`src/rtl/tone_seq_ctrl.sv`:
```
// tone_seq_ctrl: steps a programmable tone table and drives a sine LUT from a phase accumulator,
// registering the LUT data as the output sample once per sample tick.
module tone_seq_ctrl #(
    parameter int ADDR_WD  = 8,
    parameter int GEN_WD   = 16,
    parameter int PHASE_WD = 24,
    parameter int DUR_WD   = 16,
    parameter int N_TONES  = 4,
    parameter int TICK_DIV = 1042
) (
    input  logic                       clk_i,
    input  logic                       rst_ni,
    input  logic                       cfg_we_i,
    input  logic [$clog2(N_TONES)-1:0] cfg_idx_i,
    input  logic [PHASE_WD-1:0]        cfg_inc_i,
    input  logic [DUR_WD-1:0]          cfg_dur_i,
    input  logic                       start_i,
    input  logic                       stop_i,
    input  logic                       loop_i,
    output logic [ADDR_WD-1:0]         lut_addr_o,
    input  logic [GEN_WD-1:0]          lut_data_i,
    output logic [GEN_WD-1:0]          wave_o,
    output logic                       wave_vld_o,
    output logic [$clog2(N_TONES)-1:0] tone_idx_o,
    output logic                       busy_o,
    output logic                       done_o
);
    localparam int IW = $clog2(N_TONES);
    localparam int CW = $clog2(TICK_DIV);
    typedef enum logic [1:0] {IDLE, LOAD, PLAY, DONE} state_t;
    state_t              r_state;
    logic [CW-1:0]       r_cnt;
    logic [PHASE_WD-1:0] r_inc [N_TONES];
    logic [DUR_WD-1:0]   r_dur [N_TONES];
    logic [PHASE_WD-1:0] r_phase;
    logic [DUR_WD-1:0]   r_rem;
    logic [IW-1:0]       r_idx;
    logic                r_played;
    logic                r_v1;
    logic                w_tick;
    logic                w_adv;
    logic                w_end;
    logic                w_rewind;
    assign w_tick     = r_cnt == CW'(TICK_DIV - 1);
    assign w_end      = r_idx == IW'(N_TONES - 1);
    // a tone finishing in this very cycle counts as played for the loop decision
    assign w_rewind   = loop_i && (r_played || r_state == PLAY);
    assign w_adv      = (r_state == LOAD && r_dur[r_idx] == '0) ||
                        (r_state == PLAY && w_tick && r_rem == DUR_WD'(1));
    assign tone_idx_o = r_idx;
    always_ff @(posedge clk_i or negedge rst_ni) begin
        if (!rst_ni) begin
            r_state    <= IDLE;
            r_cnt      <= '0;
            r_phase    <= '0;
            r_rem      <= '0;
            r_idx      <= '0;
            r_played   <= 1'b0;
            r_v1       <= 1'b0;
            lut_addr_o <= '0;
            wave_o     <= '0;
            wave_vld_o <= 1'b0;
            busy_o     <= 1'b0;
            done_o     <= 1'b0;
            for (int i = 0; i < N_TONES; i++) begin
                r_inc[i] <= '0;
                r_dur[i] <= '0;
            end
        end else begin
            r_cnt      <= w_tick ? '0 : r_cnt + 1'b1;
            wave_vld_o <= r_v1;
            r_v1       <= 1'b0;
            done_o     <= 1'b0;
            if (r_v1) wave_o <= lut_data_i;
            if (r_state == IDLE) begin
                if (cfg_we_i) begin
                    r_inc[cfg_idx_i] <= cfg_inc_i;
                    r_dur[cfg_idx_i] <= cfg_dur_i;
                end
                if (start_i && !stop_i) begin
                    r_state  <= LOAD;
                    busy_o   <= 1'b1;
                    r_idx    <= '0;
                    r_phase  <= '0;
                    r_played <= 1'b0;
                end
            end else if (stop_i) begin
                r_state    <= IDLE;
                busy_o     <= 1'b0;
                r_idx      <= '0;
                r_v1       <= 1'b0;
                wave_o     <= '0;
                wave_vld_o <= 1'b0;
                lut_addr_o <= '0;
            end else begin
                if (r_state == LOAD && r_dur[r_idx] != '0) begin
                    r_rem   <= r_dur[r_idx];
                    r_state <= PLAY;
                end
                if (r_state == PLAY && w_tick) begin
                    lut_addr_o <= r_phase[PHASE_WD-1 -: ADDR_WD];
                    r_phase    <= r_phase + r_inc[r_idx];
                    r_rem      <= r_rem - 1'b1;
                    r_played   <= 1'b1;
                    r_v1       <= 1'b1;
                end
                if (r_state == DONE) begin
                    r_state <= IDLE;
                    busy_o  <= 1'b0;
                    r_idx   <= '0;
                end
                if (w_adv) begin
                    if (!w_end) begin
                        r_idx   <= r_idx + 1'b1;
                        r_state <= LOAD;
                    end else if (w_rewind) begin
                        r_idx    <= '0;
                        r_played <= 1'b0;
                        r_state  <= LOAD;
                    end else begin
                        r_state <= DONE;
                        done_o  <= 1'b1;
                    end
                end
            end
        end
    end
endmodule

```
`config.mk`:
```
export PLATFORM = asap7
export DESIGN_NAME = tone_seq_ctrl
export DESIGN_NICKNAME = d
export VERILOG_FILES = /design/src/rtl/tone_seq_ctrl.sv
export SDC_FILE = /design/constraint.sdc
export NUM_CORES = 1
export LEC_CHECK = 0
export BUFFER_PORTS_ARGS = -buffer_cell BUFx3_ASAP7_75t_R
export CORE_AREA = 1 1 24.3 24.5
export CORNER = TC
export CTS_BUF_LIST = BUFx2_ASAP7_75t_R BUFx4_ASAP7_75t_R BUFx8_ASAP7_75t_R
export CTS_CLUSTER_DIAMETER = 10
export DETAILED_ROUTE_END_ITERATION = 8
export DIE_AREA = 0 0 25.3 25.5
export GPL_TIMING_DRIVEN = 0
export PLACE_DENSITY = 0.61
export SYNTH_ARGS = -nofsm -noshare
export SYNTH_HDL_FRONTEND = slang
export SYNTH_SLANG_ARGS = --single-unit
```
`constraint.sdc`:
```
# times in ps, capacitances in fF
create_clock -name clk_i -period 815 [get_ports clk_i]
set_input_delay 81.5 -clock clk_i [delete_from_list [all_inputs] [get_ports clk_i]]
set_output_delay 81.5 -clock clk_i [all_outputs]
set_load 2 [all_outputs]
```
==> results of run 1 <==
flip-flops by register name, indices dropped and copies added, names as in the netlist, 2 cells and up:
name / count
r_state: 2
r_rem: 16
r_cnt: 11
r_dur: 64
wave_o: 16
lut_addr_o: 8
r_phase: 24
r_inc: 96
tone_idx_o: 2
metal layers:
layer  vias up  share of wire  global-route usage
M1        5786              -                   -
M2        9187           0.41               0.251
M3         968           0.47               0.193
M4          92          0.097              0.0204
M5           0          0.021              0.0198
M6           0              0                   0
M7           -              0                   0
cell families after synthesis:
kind of cell             Yosys count  share of synthesized area
other                              1                   0.000204
XOR/XNOR                          36                     0.0271
AO/OA/AOI/OAI                    510                      0.254
buffers and inverters            236                     0.0657
flip-flops                       244                      0.432
adder cells (fa/ha/maj)           19                     0.0120
AND/OR/NAND/NOR                  497                      0.209
cell usage in the layout, fill, tap and decap left out, drive strengths merged, types with 8 or more instances in the layout:
cell	n
AND2	52
AND3	30
AND4	23
AO21	242
AO32	20
AOI21	17
AOI211	10
BUF	228
DFFASRHQN	244
INV	160
MAJ	18
NAND2	104
NOR2	182
OA21	60
OA211	84
OAI21	42
OR2	38
OR3	41
OR4	8
TIEHI	244
XNOR2	25
XOR2	11
worst register-to-register path, stage by stage, from the launching register on:
cell	delay, ps
DFFASRHQNx1	72
INVx2	28
BUFx2	43
OA211x2	51
NOR2x1	28
FAx1	46
AND2x2	33
AO221x1	36
AO21x1	32
AO31x2	27
AO31x2	27
AO21x1	25
XOR2x2	36
AO21x1	19
OA21x2	20
per-stage QoR:
stage / hold slack, ps / cells / setup slack, ps / total power, mW
global route: 14.9 / 2110 / 262 / 1.65
finish: 20.6 / 2110 / 274 / 1.59
CTS: 16.2 / 2110 / 280 / 1.59
detailed placement: 60.0 / 2053 / 285 / 1.26
global placement: 59.7 / 2050 / 288 / 1.25
floorplan: 56.8 / 1786 / 336 / 1.16
how the worst max path moves through the flow:
| stage | start | to | slack (ps) | cells after the start |
|---|---|---|---|---|
| 6_report | tone_idx_o[1] | r_phase[14] | 274 | 14 |
| 5_1_grt | tone_idx_o[0] | r_phase[14] | 262 | 15 |
| 4_1_cts | tone_idx_o[1] | r_phase[14] | 280 | 14 |
| 3_5_place_dp | tone_idx_o[0] | r_phase[18] | 285 | 15 |
| 3_3_place_gp | tone_idx_o[0] | r_phase[14] | 288 | 15 |
| 2_1_floorplan | tone_idx_o[0] | r_phase[22] | 336 | 15 |
layout make-up:
cell class,count,area [um2]
inverter,153,6.75
tap,172,5.02
buffer,83,7.33
timing repair buffer,95,9.45
tie,244,10.7
clock inverter,7,0.467
sequential,244,92.5
fill,2765,292
multi-input combinational,1062,108
clock buffer,50,8.44
power by group:
part	switching (mW)	leakage (nW)	internal, mW	total [mW]
Clock	0.135	11.9	0.200	0.335
Sequential	0.111	40.0	0.492	0.603
Combinational	0.319	134	0.337	0.656
Total	0.564	186	1.03	1.59
==> metrics.md, run 1 <==
| Metric | Value |
|---|---|
| DRC | `0` |
| Cts bufs inserted | `34` |
| Max-slew violations | `0` |
| Clock transition at path regs | `approximately 15 ps` |
| Post-DP Area | `roughly 240 um2` |
| Commonest cells post-synth | `DFFASRHQNx1, AO21x1, NOR2x1, INVx1, NAND2x1` |
| Diode count | `0` |
| Synth area leaders | `DFFASRHQNx1, AO21x1, NOR2x1` |
| GP Congestion | `about 0.59` |
| P&R area growth vs syn | `15.9%` |
| Core area | `~540 um2` |
| Vias per std cell | `around 7.6` |
| Global-route wire length before repair | `about 8000 um` |
| Setup Crit Path Kind | `flop to flop` |
| Initial DRT Pass Iterations | `6` |
| Ports | `93` |
| Routed vias | `between 15000 and 20000` |
| Routed Antenna Nets | `0` |
| # Post-CTS Setup Buffers | `0` |
| Ratio of cells with drive above 1 in the final layout | `0.281` |
| Worst path slowest cell | `DFFASRHQNx1` |
| Share of Yosys cell area claimed by the top area cell type | `0.432` |
| Fin Setup TNS | `0 ps` |
| Initial Utilization | `0.397` |
| Cell Pwr Density | `6420 nW/um2` |
| Average cell area after synthesis | `around 0.14 um2` |
| Buf/Inv on CP | `2` |
| Synthesized instance count | `roughly 1500` |
| Final setup fails | `0` |
| Min-Delay Endpoint | `r_inc[12]` |
| Total grt overflow | `0` |
| Worst reg2reg path endpoint | `r_phase[14]` |
| HPWL Detailed | `approximately 3900 um` |
| M2 Routed Length | `2190 um` |
| Async S/R FF share, synth | `1.00` |
| Post-cts sizing count | `0` |
| Critical Path, Cell by Cell | `INVx2 > BUFx2 > OA211x2 > NOR2x1 > FAx1 > AND2x2 > AO221x1 > AO21x1 > AO31x2 > AO31x2 > AO21x1 > XOR2x2 > AO21x1 > OA21x2` |
| Row count | `86` |
| Max frequency | `around 1.8 GHz` |
| Max FO, Critical Path | `10` |
| Skew final | `between 5 and 6 ps` |
| R2R depth | `14` |
| Total clock sinks | `between 200 and 250` |
| Vias in the first global route | `roughly 14000` |
| WP data arrival | `approximately 600 ps` |
| Hold wc startpoint | `cfg_inc_i[12]` |
| Gr usage total | `0.0990` |
| Die height | `around 26 um` |
| Post-Route WL | `~5400 um` |
| Synth cell types | `44` |
| Register-to-Register Setup Slack | `approximately 270 ps` |
| Cell with the most instances after synthesis | `DFFASRHQNx1` |
| Clock latency at the later pin of the worst-skew pair | `roughly 84 ps` |
| Period utilization | `0.664` |
| CP startpoint kind | `flop` |
| Crit-path most repeated cell | `AO21x1` |
| Hold Path Class | `primary input to flop` |
| Outcome | `finished, final reports clean` |
| M4 Wirelength | `~520 um` |
| Crit-path max cell delay | `between 70 and 80 ps` |
| Post-synthesis register bit count | `between 200 and 250` |
| Final Critical Period | `~540 ps` |
| Die Area | `645 um2` |
| Synth area leader | `DFFASRHQNx1` |
| Fin. Hold Viols | `0` |
| Post-synthesis sequential area ratio | `0.432` |
| Number of port buffers | `about 90` |
| RSZ-0062 raised after global routing | `no` |
| Crit path max-delay family | `compound AO/OA/AOI/OAI gates` |
| Netlist Area Pre-Place | `about 210 um2` |
| Clk buf depth | `3` |
| Leakage | `between 150 and 200 nW` |
| Final Util | `0.460` |
| Post-synth top flop | `DFFASRHQNx1` |
| H-Tree Depth | `2` |
| Initial DRC count | `between 400 and 500` |
| Critical R2R Launch | `tone_idx_o[1]` |
| Hold Buf Count CTS | `0` |
| CTS Root Buffer Type | `BUFx8` |
| Peak supply drop | `approximately 1300 uV` |
| Nets | `roughly 2000` |
| WHS Path Cells | `2` |
| Relative slew slack | `0.484` |
| Finished Cell Area | `248 um2` |
| Pin count of the biggest net entering global routing | `92` |
| Number of max-cap violations | `0` |
| M3 wire length | `2540 um` |
| CP Capture Type | `flop` |
| CTS tree | `done` |
| Synth warn | `1` |
| Routed WL per cell | `around 2.5 um` |
| Die width | `between 20 and 30 um` |
| Slew at the pin closest to its max-slew limit | `roughly 170 ps` |
| Required time worst endpoint | `between 800 and 900 ps` |
(Power assumes the default switching activity.)
==> run 2, diff against run 1 <==
- PLACE_DENSITY: 0.61 -> 0.63
- clock period: 815 -> 460 ps (I/O delays scaled with it)
==> run 2 against run 1 <==
Net effect: clock-buffer cell count down 1; largest cell class unchanged; die area did not move; the run now ends with negative setup slack unresolved; total power rose by 79%; via count rose by 4.2%; sequential power grew 77%; worst hold slack worse by 11 ps; setup slack got worse by 310 ps; highest routed layer unchanged; design area up 5.4%.
==> metrics.md, run 2 (synthesized netlist as in run 1, its figures left out) <==
| Metric | Value |
|---|---|
| Outcome | `finished, violations left` |
| Failing checks | `negative setup slack` |
| CP startpoint kind | `flop` |
| Worst setup path startpoint | `tone_idx_o[0]` |
| Routed vias | `about 17000` |
| Top flop regs | `r_inc (96), r_dur (64), r_phase (24)` |
| Nets | `between 2000 and 2500` |
| Hold Path Class | `primary input to asynchronous set/reset pin` |
| Vias in the first global route | `14681` |
| P&R area growth vs syn | `22.1%` |
| CP Capture Type | `flop` |
| Total grt overflow | `0` |
| Core area | `around 540 um2` |
| Clock transition at path regs | `roughly 15 ps` |
| Max FO, Critical Path | `5` |
| Routed WL per cell | `around 2.4 um` |
| GP Congestion | `0.586` |
| Global-route wire length before repair | `8220 um` |
| Die height | `approximately 26 um` |
| Final Critical Period | `between 500 and 600 ps` |
| CTS Root Buffer Type | `BUFx8` |
| Critical R2R Launch | `tone_idx_o[0]` |
| Fin Setup TNS | `-585 ps` |
| Ratio of cells with drive above 1 in the final layout | `0.333` |
| R2R depth | `15` |
| Initial Utilization | `0.397` |
| Ports | `93` |
| Hold slack | `roughly 10 ps` |
| CTS tree | `done` |
| Initial DRC count | `361` |
| M4 Wirelength | `roughly 610 um` |
| Relative slew slack | `0.222` |
| Gr usage total | `0.100` |
| WP data arrival | `around 570 ps` |
| Clk buf depth | `3` |
| Die Area | `645 um2` |
| Most frequent cells in the layout | `DFFASRHQNx1, TIEHIx1, AO21x1` |
| Worst reg2reg path endpoint | `r_phase[22]` |
| M3 wire length | `2590 um` |
| Initial DRT Pass Iterations | `4` |
| Required time worst endpoint | `approximately 530 ps` |
| Cell Pwr Density | `approximately 11000 nW/um2` |
| Slew at the pin closest to its max-slew limit | `around 250 ps` |
| Leakage | `between 200 and 250 nW` |
| # fillers | `about 2800` |
| Setup WS post-layout | `-40.6 ps` |
| Final setup fails | `32` |
| Number of max-cap violations | `0` |
| Register-to-Register Setup Slack | `-41 ps` |
| Die width | `25.3 um` |
| Vias per std cell | `7.42` |
| Diode count | `0` |
| Pre-CTS worst setup slack | `-63.5 ps` |
| Row count | `86` |
| Most flops, register | `r_inc` |
| Clock latency at the later pin of the worst-skew pair | `just under 90 ps` |
| Routed Antenna Nets | `0` |
| Period utilization | `1.09` |
| DRC | `0` |
| Setup Crit Path Kind | `flop to flop` |
| HPWL Detailed | `a little under 4000 um` |
| Max frequency | `~2 GHz` |
| Max-slew violations | `0` |
| Number of port buffers | `slightly above 90` |
| RSZ-0062 raised after global routing | `yes` |
| Peak supply drop | `approximately 2800 uV` |
| Post-Route WL | `around 5500 um` |
| Pin count of the biggest net entering global routing | `76` |
| Skew final | `about 6.2 ps` |
| H-Tree Depth | `1` |
| Fin. Hold Viols | `0` |
| Total clock sinks | `between 200 and 250` |
| Cts bufs inserted | `31` |
| M2 Routed Length | `between 2000 and 2500 um` |
| Max FFs per register | `96` |
run 2: report_power, final:
part           internal [mW]  leakage, nW  switching [mW]
combinational          0.643          158           0.579
sequential             0.872         40.0           0.200
clock                  0.325         10.9           0.232
total                   1.84          209            1.01
run 2: cell type report:
class	instances	area, um2	area share
buffer	82	8.43	0.0322
inverter	153	6.79	0.0260
sequential	244	92.5	0.353
tie	244	10.7	0.0408
clock buffer	49	7.86	0.0300
tap	172	5.02	0.0192
timing repair buffer	240	21.8	0.0834
clock inverter	6	0.394	0.00150
multi-input combinational	1063	108	0.413
run 2: per-stage QoR:
step / utilization / total power [mW] / cell area [um2] / instances
finish: 0.484 / 2.85 / 262 / 2253
global route: 0.484 / 2.95 / 262 / 2253
CTS: 0.482 / 2.84 / 260 / 2241
detailed placement: 0.444 / 2.23 / 240 / 2053
global placement: 0.442 / 2.22 / 239 / 2050
floorplan: - / 2.06 / 226 / 1786
run 2: critical path, stage by stage (launching register included):
cell	delay, ps
DFFASRHQNx1	72
BUFx12	39
BUFx12f	21
AND2x4	19
AOI21x1	20
AOI22x1	23
FAx1	37
AND2x2	27
AO221x1	31
AO21x1	27
AO31x2	28
AND3x1	26
OA21x2	31
AO221x1	29
OA31x2	27
AO21x1	15
run 2: worst max-delay path by stage:
stage,to,slack [ps],depth (start not counted)
finish,r_phase[22],-41,15
global route,r_phase[22],-52,15
CTS,r_phase[20],-41,16
detailed placement,r_phase[22],-63,15
global placement,r_phase[18],-60,15
floorplan,r_phase[22],-12,15
run 2: layer usage:
metal,GRT usage,share of wire,vias to the layer above
M5,0.0164,0.020,0
M2,0.257,0.39,9407
M1,-,-,6072
M6,0,0,0
M7,0,0,-
M4,0.0206,0.11,103
M3,0.196,0.47,1126
run 2: repair_timing:
action | 4_1_cts | 5_1_grt
endpoints found under the hold margin | 213 | 0
setup endpoints to repair | 33 | 36
gates cloned | 5 | 0
gates resized for setup | 37 | 8
pin swaps | 69 | 40
hold buffers | 87 | 0
setup buffers | 42 | 14
==> run 3, diff against run 2 <==
- PLACE_DENSITY: 0.63 -> unset
- PLACE_DENSITY_LB_ADDON: unset -> 0.12
==> run 3 against run 2 <==
Net effect: the flow still finishes with violations (negative setup slack); critical endpoint unchanged; clock power shrank 5.4%; setup slack gained 2.5 ps; cell count shrank 1.1%; clock-buffer cell count shrank 1; non-clock buffer count shrank 23; flip-flop and latch count is the same; worst hold slack lost 5.4 ps; sequential share of layout area grew 0.54 points; critical path type unchanged; sequential power is essentially flat; clock skew grew 0.11 ps; routed wire length grew 3.2%.
==> metrics.md, run 3 (synthesized netlist as in run 1, its figures left out) <==
| Metric | Value |
|---|---|
| Clock latency at the later pin of the worst-skew pair | `roughly 84 ps` |
| Ratio of cells with drive above 1 in the final layout | `0.325` |
| Number of port buffers | `92` |
| Max FFs per register | `96` |
| H-Tree Depth | `2` |
| Multi-input gate area | `~110 um2` |
| Hold wc startpoint | `cfg_inc_i[20]` |
| Setup Crit Path Kind | `flop to flop` |
| Initial DRC count | `about 420` |
| CP Capture Type | `flop` |
| Nets | `2104` |
| Slew at the pin closest to its max-slew limit | `268 ps` |
| Most frequent cells in the layout | `DFFASRHQNx1, TIEHIx1, AO21x1` |
| Vias per std cell | `between 7 and 8` |
| Hold Path Class | `primary input to flop` |
| Leakage | `200 nW` |
| Crit path max-delay family | `compound AO/OA/AOI/OAI gates` |
| Die height | `roughly 26 um` |
| Min-Delay Endpoint | `r_inc[20]` |
| Clock power share | `0.188` |
| Gate power share | `0.430` |
| Power Internal | `between 1.5 and 2 mW` |
| Final Critical Period | `around 500 ps` |
| Outcome | `finished, violations left` |
| RSZ-0062 raised after global routing | `yes` |
| Gr usage total | `0.104` |
| Worst reg2reg path endpoint | `r_phase[22]` |
| Worst path slowest cell | `DFFASRHQNx1` |
| Max-slew violations | `0` |
| Initial DRT Pass Iterations | `4` |
| Post-Route WL | `approximately 5600 um` |
| Top flop regs | `r_inc (96), r_dur (64), r_phase (24)` |
| Fin cells | `2229` |
| Fin. Hold Viols | `0` |
| Ports | `between 90 and 100` |
| Register-to-Register Setup Slack | `-38 ps` |
| Failing checks | `negative setup slack` |
| Cts bufs inserted | `34` |
| WP data arrival | `about 560 ps` |
| Final setup fails | `34` |
| Diode count | `0` |
| Net Sw Power | `roughly 1 mW` |
| Relative slew slack | `0.163` |
| Max FO, Critical Path | `7` |
| Sw Share | `0.361` |
| GP Congestion | `0.584` |
| Skew final | `between 6 and 7 ps` |
| DRC | `0` |
| Number of max-cap violations | `0` |
| Row count | `86` |
| Clk buf depth | `3` |
| CP startpoint kind | `flop` |
| Total clock sinks | `around 240` |
| Buf/Inv on CP | `2` |
| Cell Pwr Density | `about 11000 nW/um2` |
| Final Util | `0.477` |
| Core area | `about 540 um2` |
| Die width | `25.3 um` |
| P&R area growth vs syn | `20.2%` |
| Routed Antenna Nets | `0` |
| Most flops, register | `r_inc` |
| Total grt overflow | `0` |
| Pre-CTS worst setup slack | `-63.5 ps` |
| Routed vias | `about 17000` |
| Flop pwr share | `0.382` |
| Period utilization | `1.08` |
| Crit-path max cell delay | `between 70 and 80 ps` |
| WHS Path Cells | `3` |
| Critical R2R Launch | `tone_idx_o[0]` |
| Routed WL per cell | `roughly 2.5 um` |
| Global-route wire length before repair | `8340 um` |
| CTS Root Buffer Type | `BUFx8` |
| Initial Utilization | `0.397` |
| Hold slack | `4.62 ps` |
| Clock transition at path regs | `16 ps` |
| Vias in the first global route | `~15000` |
| HPWL Detailed | `3980 um` |
| CTS tree | `done` |
| Max frequency | `2.01 GHz` |
| # fillers | `around 2800` |
| Placed cell count | `slightly above 2000` |
| Peak supply drop | `about 2400 uV` |
| Setup WS post-layout | `-38.1 ps` |
| Pin count of the biggest net entering global routing | `between 70 and 80` |
| Pwr Total | `2.80 mW` |
| Die Area | `roughly 650 um2` |
| R2R depth | `15` |
| Required time worst endpoint | `between 500 and 600 ps` |
| Area occupied by registers | `between 90 and 100 um2` |
| Critical Path, Cell by Cell | `BUFx12 > BUFx12f > AND2x4 > AOI21x1 > AOI22x1 > FAx1 > AND2x2 > AO221x1 > AO21x1 > AO31x2 > AND3x1 > OA21x2 > AO221x1 > OA31x2 > AO21x1` |
## run 3: changes by cell type in the layout (fill, tap and decap cells not counted), sizes merged
cell / before / now
BUF: 371 / 347
## run 3: per-layer routing
| metal | vias to the layer above | GRT usage | wire length [um] |
|---|---|---|---|
| M2 | 9449 | 0.264 | 2320 |
| M4 | 103 | 0.0218 | 560 |
| M6 | 2 | 0.00522 | 10 |
| M3 | 1119 | 0.200 | 2600 |
| M5 | 2 | 0.0166 | 130 |
| M7 | - | 0.00575 | 13 |
| M1 | 6028 | - | - |
## run 3: tightest hold or removal path, stage by stage
cell    delay [ps]
BUFx2           15
BUFx3           20
AO21x1          21
## run 3: how the worst max path moves through the flow
| stage | start | to | slack [ps] | depth (start not counted) |
|---|---|---|---|---|
| 2_1_floorplan | tone_idx_o[0] | r_phase[22] | -12 | 15 |
| 3_3_place_gp | tone_idx_o[1] | r_phase[14] | -63 | 14 |
| 3_5_place_dp | tone_idx_o[0] | r_phase[22] | -64 | 15 |
| 4_1_cts | tone_idx_o[0] | r_phase[22] | -42 | 15 |
| 5_1_grt | tone_idx_o[0] | r_phase[22] | -53 | 15 |
| 6_report | tone_idx_o[0] | r_phase[22] | -38 | 15 |
## run 3: metrics by stage
step	setup TNS [ps]	cell area, um2
finish	-810	258
CTS	-809	257
global route	-1175	258
floorplan	-43.1	226
global placement	-1188	239
detailed placement	-1139	240
## run 3: what timing repair did
item / in CTS / in global routing
setup buffers: 30 / 6
hold endpoints to repair: 208 / 1
pin swaps: 36 / 13
resized for setup: 15 / 4
hold buffers: 82 / 1
setup endpoints to repair: 32 / 37
gates cloned: 3 / 0
## run 3: power by group through the flow
stage	sequential, mW	clock (mW)	combinational [mW]
2_1_floorplan	1.06	0	1.01
3_3_place_gp	1.08	0	1.14
3_5_place_dp	1.08	0	1.16
4_1_cts	1.07	0.534	1.19
5_1_grt	1.08	0.559	1.26
6_report	1.07	0.527	1.21
## run 3: cell type report
class,instances,area share
multi-input combinational,1063,0.420
clock inverter,6,0.00192
tap,172,0.0195
inverter,153,0.0265
clock buffer,48,0.0274
buffer,83,0.0305
timing repair buffer,216,0.0744
tie,244,0.0414
sequential,244,0.359
